===== src/rtl/ps2_host_tx.sv =====
// Host-to-device PS/2 transmitter: inhibit, request-to-send, 11 device-clocked bits, ACK check.
// Pins are driven open-drain through the *_oe outputs (1 = pull low).
module ps2_host_tx #(
    parameter int INHIBIT_CYCLES = 5000,
    parameter int TIMEOUT_CYCLES = 750000
) (
    input  logic       clk,
    input  logic       resetn,
    input  logic [7:0] tx_data,
    input  logic       tx_start,
    input  logic       ps2_clk_in,
    input  logic       ps2_dat_in,
    output logic       ps2_clk_oe,
    output logic       ps2_dat_oe,
    output logic       busy,
    output logic       tx_done,
    output logic       tx_error
);
    // state     | meaning
    // IDLE      | lines released, waiting for tx_start
    // INHIBIT   | ps2_clk held low for INHIBIT_CYCLES
    // RTS       | clk and data both low (start bit), one cycle
    // SEND      | clock released, data follows shreg[0], shift on each device falling edge
    // ACK       | lines released, device ACK sampled on next falling edge
    // WAIT_IDLE | wait for both lines high
    // DONE      | tx_done pulse
    // ERR       | tx_error pulse (NACK or timeout)
    localparam int INH_W = $clog2(INHIBIT_CYCLES + 1);
    localparam int TMO_W = $clog2(TIMEOUT_CYCLES + 1);
    localparam logic [INH_W-1:0] INH_LOAD = INH_W'(INHIBIT_CYCLES - 1);
    localparam logic [TMO_W-1:0] TMO_LOAD = TMO_W'(TIMEOUT_CYCLES - 1);

    typedef enum logic [2:0] {
        S_IDLE,
        S_INHIBIT,
        S_RTS,
        S_SEND,
        S_ACK,
        S_WAIT_IDLE,
        S_DONE,
        S_ERR
    } state_t;

    state_t           r_state;
    logic             r_clk_meta;
    logic             r_clk_sync;
    logic             r_clk_prev;
    logic             r_dat_meta;
    logic             r_dat_sync;
    logic [10:0]      r_shreg;
    logic [3:0]       r_bitcnt;
    logic [INH_W-1:0] r_inh_cnt;
    logic [TMO_W-1:0] r_tmo_cnt;

    logic w_fe;
    logic w_tmo_hit;
    logic w_parity;

    assign w_fe      = r_clk_prev & ~r_clk_sync;
    assign w_tmo_hit = (r_tmo_cnt == '0);
    assign w_parity  = ~^tx_data;

    always_ff @(posedge clk) begin
        if (!resetn) begin
            r_state    <= S_IDLE;
            r_clk_meta <= 1'b1;
            r_clk_sync <= 1'b1;
            r_clk_prev <= 1'b1;
            r_dat_meta <= 1'b1;
            r_dat_sync <= 1'b1;
            r_shreg    <= '0;
            r_bitcnt   <= '0;
            r_inh_cnt  <= '0;
            r_tmo_cnt  <= '0;
            ps2_clk_oe <= 1'b0;
            ps2_dat_oe <= 1'b0;
            busy       <= 1'b0;
            tx_done    <= 1'b0;
            tx_error   <= 1'b0;
        end else begin
            r_clk_meta <= ps2_clk_in;
            r_clk_sync <= r_clk_meta;
            r_clk_prev <= r_clk_sync;
            r_dat_meta <= ps2_dat_in;
            r_dat_sync <= r_dat_meta;
            tx_done    <= 1'b0;
            tx_error   <= 1'b0;

            case (r_state)
                S_IDLE: begin
                    ps2_clk_oe <= 1'b0;
                    ps2_dat_oe <= 1'b0;
                    busy       <= 1'b0;
                    if (tx_start) begin
                        // start bit sits in bit 0 so it is already on the line when the clock is released
                        r_shreg    <= {1'b1, w_parity, tx_data, 1'b0};
                        r_inh_cnt  <= INH_LOAD;
                        busy       <= 1'b1;
                        ps2_clk_oe <= 1'b1;
                        r_state    <= S_INHIBIT;
                    end
                end
                S_INHIBIT: begin
                    if (r_inh_cnt == '0) begin
                        ps2_dat_oe <= 1'b1;
                        r_state    <= S_RTS;
                    end else begin
                        r_inh_cnt <= r_inh_cnt - 1'b1;
                    end
                end
                S_RTS: begin
                    ps2_clk_oe <= 1'b0;
                    r_bitcnt   <= '0;
                    r_tmo_cnt  <= TMO_LOAD;
                    r_state    <= S_SEND;
                end
                S_SEND, S_ACK, S_WAIT_IDLE: begin
                    // timeout wins over a falling edge arriving in the same cycle
                    if (w_tmo_hit) begin
                        ps2_clk_oe <= 1'b0;
                        ps2_dat_oe <= 1'b0;
                        tx_error   <= 1'b1;
                        r_state    <= S_ERR;
                    end else begin
                        r_tmo_cnt <= r_tmo_cnt - 1'b1;
                        if (r_state == S_SEND) begin
                            if (w_fe) begin
                                r_shreg  <= {1'b1, r_shreg[10:1]};
                                r_bitcnt <= r_bitcnt + 4'd1;
                                if (r_bitcnt == 4'd9) begin
                                    ps2_dat_oe <= 1'b0;
                                    r_state    <= S_ACK;
                                end else begin
                                    ps2_dat_oe <= ~r_shreg[1];
                                end
                            end
                        end else if (r_state == S_ACK) begin
                            ps2_dat_oe <= 1'b0;
                            if (w_fe) begin
                                if (r_dat_sync) begin
                                    tx_error <= 1'b1;
                                    r_state  <= S_ERR;
                                end else begin
                                    r_state <= S_WAIT_IDLE;
                                end
                            end
                        end else if (r_clk_sync && r_dat_sync) begin
                            tx_done <= 1'b1;
                            r_state <= S_DONE;
                        end
                    end
                end
                S_DONE: begin
                    busy    <= 1'b0;
                    r_state <= S_IDLE;
                end
                S_ERR: begin
                    ps2_clk_oe <= 1'b0;
                    ps2_dat_oe <= 1'b0;
                    busy       <= 1'b0;
                    r_state    <= S_IDLE;
                end
                default: r_state <= S_IDLE;
            endcase
        end
    end

endmodule

===== config.mk =====
export PLATFORM = ihp-sg13g2
export DESIGN_NAME = ps2_host_tx
export DESIGN_NICKNAME = d
export VERILOG_FILES = /design/src/rtl/ps2_host_tx.sv
export SDC_FILE = /design/constraint.sdc
export NUM_CORES = 1
export LEC_CHECK = 0
export BUFFER_PORTS_ARGS = -buffer_cell sg13g2_buf_4
export CAP_MARGIN = 20
export CORE_UTILIZATION = 58
export DETAILED_ROUTE_END_ITERATION = 8
export HOLD_SLACK_MARGIN = 0.02
export PLACE_DENSITY = 0.86
export SETUP_SLACK_MARGIN = 0.5
export SKIP_CTS_REPAIR_TIMING = 1
export SLEW_MARGIN = 5
export SYNTH_ARGS = -nofsm -noshare
export SYNTH_HDL_FRONTEND = slang
export SYNTH_SLANG_ARGS = --single-unit
export TNS_END_PERCENT = 20

===== constraint.sdc =====
create_clock -name clk -period 1.7 [get_ports clk]
set_input_delay 0.425 -clock clk [delete_from_list [all_inputs] [get_ports clk]]
set_output_delay 0.425 -clock clk [all_outputs]
set_load 0.05 [all_outputs]

==> run_results.csv, run 1 <==
group,metric,value,unit
die,tap_cells,0,
detailed_routing,first_pass_iters,4,
worst_setup_path,cp_max_fo,5,
timing,hold_viol_final,0,
logic_synthesis,synthFlopType,"dfrbpq_1",
logic_synthesis,yosysMostFrequentCell,"dfrbpq_1",
status,violations,"fanout limit",
global_routing,grt_pass1_wl,17700,um
clocking,cts_max_level,4,
cells_and_area,drive_gt1_share,13.7,%
hold_path,worstHoldPathCells,2,
die,num_rows,27,
detailed_routing,metal4_length,637,um
die,initial_core_util,59.2,%
detailed_routing,routed_wl,11300,um
placed_design,dp_cells,471,
logic_synthesis,syn_inst,393,
detailed_routing,vias_per_cell,5.92,
worst_setup_path,r2r_cells,8,
clocking,numCtsBuffers,17,
global_routing,overflow,0,
worst_setup_path,start_kind,"register",
clocking,clk_pin_slew,0.03,ns
die,die_x,139,um
detailed_routing,metal2_length,6430,um
placed_design,io_buffers,17,
worst_setup_path,required,1.92,ns
logic_synthesis,synth_warnings,1,
logic_synthesis,ys_ff_latch,60,
cells_and_area,nFillCells,462,
clocking,clk-insertion-delay-late,0.33,ns
timing,worst_pin_slew,0.302,ns
worst_setup_path,critPathArrivalTime,1.71,ns
logic_synthesis,synth_cell_types,34,
worst_setup_path,rrSetupSlack,0.21,ns
timing,setup_viol,0,
detailed_routing,wl_per_cell,21.5,um
cells_and_area,fin_cells,526,
die,coreArea,0.0105,mm2
detailed_routing,drc,0,
worst_setup_path,cp-end-kind,"register",
detailed_routing,ant_nets,0,
pwr,ir_drop,5.88,mV
timing,fin_skew,0.00916,ns
logic_synthesis,synthesis.area,0.00624,mm2
die,io_pins,18,
cells_and_area,diodes,0,
pwr,p_per_area,788,mW/mm2
hold_path,holdPathEnd,"r_clk_meta$_SDFF_PN1_",
clocking,cts-root-buf,"buf_4",
die,die_area,0.0192,mm2
worst_setup_path,critical_path_class,"reg2reg",
logic_synthesis,synth_seq_area_share,47.1,%
status,status,"finished, violations left",
clocking,cts_tree,"done",
placed_design,post-dp-hpwl,8000,um
timing,fin_crit,1.49,ns
hold_path,hold_class,"in2reg",
logic_synthesis,netlist_top_cells_count,"dfrbpq_1, nor2_1, o21ai_1",
detailed_routing,wl_metal3,4220,um
timing,fmax,0.670,GHz
detailed_routing,drt_iter0_drc,250,
global_routing,grt_max_degree,17,
timing,min_period_over_period,87.8,%
global_routing,grt_pass1_vias,2932,
global_routing,grtUsageTotal,8.08,%
timing,slew_violations,0,
worst_setup_path,reg2reg_to,"ps2_dat_oe$_SDFFE_PN0P_",
logic_synthesis,synth_area_leaders,"dfrbpq_1, o21ai_1, nor2_1, mux2_1, a21oi_1",
timing,slew_headroom,88.0,%
placed_design,gp_congestion,0.453,
timing,drv_fanout,1,
worst_setup_path,reg2reg_from,"r_tmo_cnt[11]$_SDFFE_PN0P_",
clocking,cts_buffer_depth,2,
flow_run,timing.max_cap.violations,0,
timing,fin_tns_setup,0,ns
clocking,clock-sinks,60,
pwr,power_leakage,231,nW
global_routing,antenna_found_initial,0,
logic_synthesis,yosys.area.top_type,"dfrbpq_1",
cells_and_area,syn2layout_area_growth,22.1,%
logic_synthesis,syn_area_per_cell,15.9,um2
die,dieHeight,139,um
logic_synthesis,synth_top_area_share,47.1,%
timing,rsz0062_at_grt,"true",
hold_path,min_from,"ps2_clk_in",
cells_and_area,layout.nets,527,
detailed_routing,vias,3113,
worst max path at each step:
stage	start	end	slack [ns]	depth (start not counted)
global placement	r_tmo_cnt[3]$_SDFFE_PN0P_	r_tmo_cnt[2]$_SDFFE_PN0P_	0.18	6
CTS	r_tmo_cnt[11]$_SDFFE_PN0P_	r_tmo_cnt[7]$_SDFFE_PN0P_	0.08	6
floorplan	r_tmo_cnt[3]$_SDFFE_PN0P_	ps2_dat_oe$_SDFFE_PN0P_	0.48	7
global route	r_tmo_cnt[11]$_SDFFE_PN0P_	ps2_dat_oe$_SDFFE_PN0P_	0.17	8
detailed placement	r_tmo_cnt[11]$_SDFFE_PN0P_	r_tmo_cnt[7]$_SDFFE_PN0P_	0.09	6
finish	r_tmo_cnt[11]$_SDFFE_PN0P_	ps2_dat_oe$_SDFFE_PN0P_	0.21	8
report_power, final:
part / internal, mW / switching [mW] / total, mW
clock: 0.781 / 0.434 / 1.22
combinational: 0.956 / 1.18 / 2.14
sequential: 2.43 / 0.214 / 2.65
placed cells by master, fill, tap and decap left out, types with 2 or more instances in the layout:
cell type  instances
and4_1             3
nand3b_1           5
o21ai_1           38
mux2_1            15
buf_8             17
dfrbpq_1          54
nand3_1           18
nor4_1             7
xor2_1             3
a21oi_1           27
a22oi_1            4
buf_2              7
nor3_1            22
nand4_1            6
nand2_2            4
and2_1            11
tiehi             60
or2_1              3
nor2_2             3
dfrbpq_2           6
buf_4             21
a21oi_2            3
nor2b_1           13
nand2_1           21
or3_1              2
nand2b_1          18
nor2_1            39
nor4_2             5
or4_1              3
xnor2_1            9
a221oi_1           7
inv_1             17
buf_1             48
metrics by stage:
stage	util, %	cell area, um2	hold WS [ns]	worst slack, ns	power, mW
global route	72.3	7620	0.215	0.168	6.33
global placement	65.0	6850	0.261	0.180	4.39
finish	72.3	7620	0.253	0.207	6.00
detailed placement	65.0	6850	0.260	0.0913	4.47
floorplan	-	6670	0.253	0.483	4.16
CTS	69.7	7340	0.237	0.0844	5.71
cell type report:
class                           count  area [um2]  area share, %
Multi-Input combinational cell    295        3020           39.6
Sequential cell                    60        2950           38.7
Timing Repair Buffer               66         653           8.57
Clock buffer                       27         464           6.10
Tie cell                           60         435           5.72
Inverter                           14        78.0           1.02
Clock inverter                      4        21.8          0.286
cell families after synthesis:
kind of cell / synth area share, %
AOI/OAI and AO/OA: 12.5
xor gates and xnor gates: 2.79
buffers and inverters: 5.21
DFF: 47.1
muxes: 4.36
other: 0.116
and+or+nand+nor: 27.9
routing by layer:
layer / GRT usage, % / vias to the layer above / part of all wire [%]
Metal3: 10.6 / 118 / 37
Metal4: 0.170 / 3 / 5.6
Metal5: 0 / - / 0.12
Metal2: 23.2 / 1378 / 57
Metal1: - / 1614 / -
state kept, by name (all words and copies together), names as in the netlist, 3 cells and up:
register	count
r_inh_cnt	13
r_state	3
r_bitcnt	4
r_tmo_cnt	20
r_shreg	10
critical path, stage by stage (launching register included):
cell and delay (ns):
dfrbpq_2 0.20, nor4_2 0.18, nand3_1 0.15, buf_4 0.12, buf_1 0.07, o21ai_1 0.13
o21ai_1 0.10, a221oi_1 0.21, mux2_1 0.20
Power figures use the tool's default switching activity.
==> run 2: changes to the inputs <==
--- a/config.mk
+++ b/config.mk
@@ -11,6 +11,7 @@
 export DETAILED_ROUTE_END_ITERATION = 8
 export HOLD_SLACK_MARGIN = 0.02
 export PLACE_DENSITY = 0.86
+export REMOVE_ABC_BUFFERS = 1
 export SETUP_SLACK_MARGIN = 0.5
 export SKIP_CTS_REPAIR_TIMING = 1
 export SLEW_MARGIN = 5
==> run 2 against run 1 <==
Against the previous run: the flow still finishes with violations (fanout limit); sequential power is essentially flat; worst setup slack better by 0.058 ns; final area down 1.2%; wire length shrank 0.20%; die area unchanged; largest power group unchanged; worst hold slack worse by 0.0012 ns.
==> run_results.csv, run 2 (synthesized netlist as in run 1, its figures left out) <==
group,metric,value,unit
status,status,"finished, violations left",
status,violations,"fanout limit",
clocking,numCtsBuffers,17,
global_routing,overflow,0,
pwr,power_frac_comb,35.7,%
die,die_x,139,um
pwr,power.switching,1.80,mW
worst_setup_path,r2r_cells,7,
pwr,p_clk_share,19.1,%
die,tap_cells,0,
timing,holdWs,0.252,ns
detailed_routing,vias,3105,
global_routing,grt_max_degree,17,
timing,setup_viol,0,
cells_and_area,fin_cells,518,
detailed_routing,ant_nets,0,
flow_run,timing.max_cap.violations,0,
detailed_routing,first_pass_iters,4,
clocking,cts_max_level,4,
cells_and_area,drive_gt1_share,13.7,%
worst_setup_path,critPathSlowestCell,"nor4_2",
detailed_routing,wl_per_cell,21.8,um
die,initial_core_util,59.2,%
clocking,clock-sinks,60,
cells_and_area,largestRegisters,"r_tmo_cnt x20, r_inh_cnt x13, r_shreg x10",
worst_setup_path,cp_common_cell,"nand3_1",
cells_and_area,diodes,0,
worst_setup_path,start_kind,"register",
clocking,cts-root-buf,"buf_4",
pwr,p_per_area,781,mW/mm2
pwr,ir_drop,6.56,mV
cells_and_area,final_cell_mix,"tiehi, dfrbpq_1, buf_1",
global_routing,grt_pass1_wl,18500,um
placed_design,io_buffers,17,
timing,slew_headroom,86.9,%
cells_and_area,seq_area,0.00295,mm2
cells_and_area,final_core_util,71.5,%
placed_design,dp_cells,472,
timing,min_period_over_period,84.4,%
pwr,seqPwrFrac,45.2,%
global_routing,antenna_found_initial,0,
worst_setup_path,critical_path_class,"reg2reg",
clocking,clk_pin_slew,0.03,ns
timing,fin_ws,0.265,ns
cells_and_area,largest_reg_flops,20,
pwr,p_sw_share,30.7,%
timing,slew_violations,0,
placed_design,post-dp-hpwl,8300,um
pwr,power,5.88,mW
cells_and_area,final_common_cell,"tiehi",
cells_and_area,layout.nets,529,
clocking,cts_tree,"done",
worst_setup_path,crit_chain,"nor4_2 > nand3_1 > buf_2 > nand2b_2 > o21ai_1 > nand3_1 > a221oi_1",
worst_setup_path,cp_slowest_stage_delay,0.22,ns
detailed_routing,vias_per_cell,5.99,
cells_and_area,regMostFlops,"r_tmo_cnt",
die,num_rows,27,
worst_setup_path,required,1.88,ns
placed_design,gp_congestion,0.496,
clocking,clk-insertion-delay-late,0.33,ns
global_routing,grtUsageTotal,8.28,%
cells_and_area,nFillCells,510,
worst_setup_path,cp_max_fo,5,
cells_and_area,syn2layout_area_growth,20.7,%
timing,hold_viol_final,0,
hold_path,hold_class,"in2reg",
timing,fmax,0.697,GHz
worst_setup_path,cp-end-kind,"register",
cells_and_area,multi_input_area,0.00300,mm2
pwr,power.internal,4.07,mW
die,die_area,0.0192,mm2
timing,worst_pin_slew,0.328,ns
timing,drv_fanout,1,
die,dieHeight,139,um
global_routing,grt_pass1_vias,3104,
die,io_pins,18,
placed_design,dp_worst_setup_slack,0.132,ns
timing,fin_tns_setup,0,ns
placed_design,place_area,0.00686,mm2
detailed_routing,drt_iter0_drc,241,
worst_setup_path,reg2reg_from,"r_tmo_cnt[13]$_SDFFE_PN0P_",
detailed_routing,routed_wl,11300,um
detailed_routing,drc,0,
worst_setup_path,rrSetupSlack,0.27,ns
worst_setup_path,setup.worst_path.start,"r_tmo_cnt[13]$_SDFFE_PN0P_",
die,coreArea,0.0105,mm2
clocking,cts_buffer_depth,2,
worst_setup_path,reg2reg_to,"r_state[2]$_SDFFE_PN0P_",
cells_and_area,final_area,0.00753,mm2
timing,fin_skew,0.00499,ns
timing,rsz0062_at_grt,"true",
worst_setup_path,endpoint,"r_state[2]$_SDFFE_PN0P_",
worst_setup_path,critPathArrivalTime,1.62,ns
timing,fin_crit,1.43,ns
pwr,power_leakage,230,nW
==> run 2: cell types whose count changed in the layout (fill, tap and decap cells not counted), moves of 2 or more <==
| cell | previous run | this run |
|---|---|---|
| buf_1 | 48 | 40 |
| a21oi_1 | 27 | 29 |
| a21oi_2 | 3 | 1 |
| buf_2 | 7 | 9 |
==> run 2: layout make-up <==
cell class	count	share of cell area (%)
multi-input cells	295	39.9
flip-flops and latches	60	39.2
repair buffers	68	8.60
tie cells	60	5.78
clock buffers	17	5.20
inverters	14	1.01
clock inverters	4	0.289
==> run 2: how the worst min path moves through the flow <==
stage	from	to	slack (ns)	cells after the start
after CTS	resetn	busy$_SDFFE_PN0P_	0.24	2
after global placement	r_dat_meta$_SDFF_PN1_	r_dat_sync$_SDFF_PN1_	0.26	1
after floorplan	r_clk_meta$_SDFF_PN1_	r_clk_sync$_SDFF_PN1_	0.25	1
final	ps2_clk_in	r_clk_meta$_SDFF_PN1_	0.25	2
after global routing	ps2_clk_in	r_clk_meta$_SDFF_PN1_	0.21	2
after detailed placement	r_clk_meta$_SDFF_PN1_	r_clk_sync$_SDFF_PN1_	0.26	1
==> run 2: critical path, delay by kind of cell (launching register included) <==
family,cells,cell delay [ns]
AOI/OAI and AO/OA,2,0.26
and+or+nand+nor,4,0.69
buffers and inverters,1,0.13
DFF,1,0.20
==> run 2: power by group through the flow <==
stage / registers, mW / logic (mW) / clock network [mW]
2_1_floorplan: 2.66 / 1.32 / 0
3_3_place_gp: 2.64 / 1.76 / 0
3_5_place_dp: 2.66 / 1.84 / 0
4_1_cts: 2.64 / 1.86 / 1.14
5_1_grt: 2.69 / 2.29 / 1.21
6_report: 2.65 / 2.10 / 1.12
==> run 2: layer usage <==
layer	global-route usage [%]	routed length (um)
Metal3	12.2	4480
Metal4	0.292	657
Metal2	22.0	6150
Metal5	0	0
==> run 3: changes to the inputs <==
--- a/config.mk
+++ b/config.mk
@@ -5,12 +5,13 @@
 export SDC_FILE = /design/constraint.sdc
 export NUM_CORES = 1
 export LEC_CHECK = 0
+export ABC_AREA = 1
 export BUFFER_PORTS_ARGS = -buffer_cell sg13g2_buf_4
 export CAP_MARGIN = 20
-export CORE_UTILIZATION = 58
+export CORE_UTILIZATION = 54
 export DETAILED_ROUTE_END_ITERATION = 8
 export HOLD_SLACK_MARGIN = 0.02
-export PLACE_DENSITY = 0.86
+export PLACE_DENSITY = 0.85
 export REMOVE_ABC_BUFFERS = 1
 export SETUP_SLACK_MARGIN = 0.5
 export SKIP_CTS_REPAIR_TIMING = 1
==> constraint.sdc (replaced) <==
create_clock -name clk -period 1.3 [get_ports clk]
set_input_delay 0.325 -clock clk [delete_from_list [all_inputs] [get_ports clk]]
set_output_delay 0.325 -clock clk [all_outputs]
set_load 0.05 [all_outputs]
==> run 3 against run 2 <==
Against the previous run: the run ends with fanout limit, setup timing unresolved; sequential power is 32% higher; final cell count is 10% higher; register-to-register slack worse by 0.49 ns; die area is 0.23% lower; critical path type unchanged; largest power group unchanged.
==> run_results.csv, run 3 <==
group,metric,value,unit
timing,fmax,0.657,GHz
die,tap_cells,0,
hold_path,hold_class,"in2reg",
detailed_routing,first_pass_iters,4,
timing,setup_viol,52,
pwr,p_per_area,1070,mW/mm2
timing,worst_pin_slew,0.295,ns
timing,slew_headroom,88.2,%
placed_design,place_area,0.00701,mm2
cells_and_area,largestRegisters,"r_tmo_cnt x20, r_inh_cnt x13, r_shreg x10",
die,die_x,139,um
clocking,numCtsBuffers,17,
logic_synthesis,synth_cell_types,27,
detailed_routing,routed_wl,10600,um
timing,drv_fanout,1,
logic_synthesis,synth_seq_area_share,50.8,%
logic_synthesis,synthesis.area,0.00579,mm2
global_routing,grt_max_degree,17,
timing,rsz0062_at_grt,"true",
clocking,clk_pin_slew,0.03,ns
pwr,p_clk_share,17.7,%
logic_synthesis,yosysMostFrequentCell,"dfrbpq_1",
pwr,power_leakage,224,nW
cells_and_area,final_area,0.00767,mm2
worst_setup_path,critical_path_class,"reg2reg",
clocking,cts_max_level,4,
timing,min_period_over_period,117,%
logic_synthesis,yosys.area.top_type,"dfrbpq_1",
detailed_routing,ant_nets,0,
cells_and_area,seq_area,0.00294,mm2
pwr,power.internal,5.59,mW
timing,fin_tns_setup,-7.67,ns
die,dieHeight,139,um
global_routing,grt_pass1_vias,2979,
pwr,p_sw_share,31.9,%
cells_and_area,diodes,0,
global_routing,grt_pass1_wl,17200,um
logic_synthesis,synth_warnings,1,
logic_synthesis,syn_inst,395,
placed_design,gp_congestion,0.511,
worst_setup_path,crit_chain,"nor2_2 > nand3b_1 > nor2_2 > nand2_2 > nor3_2 > nand2_2 > nor2_2 > nand3_1 > nand2_2 > buf_8 > nand2_2 > nor2_2 > nand2_2 > nand2_2 > nor2b_1",
worst_setup_path,start_kind,"register",
global_routing,grtUsageTotal,7.76,%
status,status,"finished, violations left",
clocking,cts_tree,"done",
worst_setup_path,cp-end-kind,"register",
placed_design,dp_worst_setup_slack,-0.187,ns
timing,fin_skew,0.00396,ns
worst_setup_path,crit_buf_inv,1,
worst_setup_path,cp_common_cell,"nand2_2",
pwr,seqPwrFrac,42.7,%
cells_and_area,final_core_util,72.8,%
status,violations,"fanout limit, setup timing",
placed_design,io_buffers,17,
cells_and_area,regMostFlops,"r_tmo_cnt",
timing,slew_violations,0,
worst_setup_path,cp_max_fo,3,
detailed_routing,drc,0,
flow_run,timing.max_cap.violations,0,
pwr,power.switching,2.62,mW
cells_and_area,final_cell_mix,"buf_1, tiehi, dfrbpq_1",
logic_synthesis,synth_top_area_share,50.8,%
die,num_rows,27,
die,initial_core_util,55.0,%
timing,fin_ws,-0.222,ns
logic_synthesis,syn_area_per_cell,14.7,um2
logic_synthesis,ys_ff_latch,60,
die,die_area,0.0192,mm2
clocking,clk-insertion-delay-late,0.33,ns
detailed_routing,vias_per_cell,5.39,
timing,fin_crit,1.52,ns
worst_setup_path,critPathArrivalTime,1.73,ns
worst_setup_path,cp_slowest_stage_delay,0.19,ns
detailed_routing,vias,3077,
cells_and_area,syn2layout_area_growth,32.5,%
worst_setup_path,crit_family,"simple AND/OR/NAND/NOR gates",
cells_and_area,multi_input_area,0.00256,mm2
placed_design,post-dp-hpwl,7890,um
worst_setup_path,critPathSlowestCell,"dfrbpq_2",
clocking,cts-root-buf,"buf_4",
clocking,clock-sinks,60,
timing,hold_viol_final,0,
logic_synthesis,netlist_top_cells_count,"dfrbpq_1, nand2_1, inv_1",
cells_and_area,layout.nets,582,
logic_synthesis,synthFlopType,"dfrbpq_1",
cells_and_area,drive_gt1_share,15.1,%
cells_and_area,nFillCells,499,
die,coreArea,0.0105,mm2
die,io_pins,18,
worst_setup_path,required,1.51,ns
global_routing,antenna_found_initial,0,
global_routing,overflow,0,
pwr,power_frac_comb,39.6,%
cells_and_area,final_common_cell,"buf_1",
clocking,cts_buffer_depth,2,
detailed_routing,drt_iter0_drc,178,
logic_synthesis,synth_area_leaders,"dfrbpq_1, a21oi_1, o21ai_1, nand2_1, inv_1",
pwr,ir_drop,10.8,mV
detailed_routing,wl_per_cell,18.6,um
cells_and_area,largest_reg_flops,20,
-- run 3: path summary, 6_finish.rpt --
path | slack (ns) | start | to | cells after the start
setup / recovery | -0.22 | r_inh_cnt[1]$_SDFFE_PN0P_ | r_state[1]$_SDFFE_PN0P_ | 15
hold / removal | 0.15 | ps2_clk_in | r_clk_meta$_SDFF_PN1_ | 2
setup reg to reg | -0.22 | r_inh_cnt[1]$_SDFFE_PN0P_ | r_state[1]$_SDFFE_PN0P_ | 15
hold reg to reg | 0.27 | r_dat_meta$_SDFF_PN1_ | r_dat_sync$_SDFF_PN1_ | 1
-- run 3: area by class of cell --
cell class              count  share of cell area (%)
clock buffers              17                    5.11
clock inverters             4                   0.284
inverters                  51                    3.81
multi-input cells         272                    33.3
flip-flops and latches     60                    38.4
tie cells                  60                    5.68
repair buffers            107                    13.4
-- run 3: cells by family (layout without fill, tap and decap cells) --
family | Yosys count | in the layout | synth area share, %
AO/OA/AOI/OAI | 104 | 104 | 17.0
XOR/XNOR | 8 | 8 | 2.01
buffers and inverters | 62 | 179 | 6.58
flip-flops | 60 | 60 | 50.8
other | 1 | 60 | 0.125
AND/OR/NAND/NOR | 160 | 160 | 23.5
-- run 3: power groups by stage --
stage / clock [mW] / sequential (mW) / combinational, mW
CTS: 1.48 / 3.49 / 2.88
finish: 1.45 / 3.51 / 3.25
global route: 1.57 / 3.55 / 3.62
detailed placement: 0 / 3.51 / 2.86
floorplan: 0 / 3.53 / 1.66
global placement: 0 / 3.49 / 2.74
-- run 3: through the flow --
stage	cells	hold WS [ns]	total power, mW
after floorplan	443	0.252	5.19
after global placement	542	0.255	6.23
after detailed placement	542	0.267	6.36
after CTS	563	0.135	7.85
after global routing	571	0.126	8.74
final	571	0.150	8.21
-- run 3: routing by layer --
| layer | vias to the layer above | routed length, um | share of wire (%) | GRT usage (%) |
|---|---|---|---|---|
| Metal2 | 1313 | 5950 | 56 | 21.0 |
| Metal4 | 0 | 500 | 4.7 | 0 |
| Metal5 | - | 0 | 0 | 0 |
| Metal1 | 1655 | - | - | - |
| Metal3 | 109 | 4150 | 39 | 11.3 |
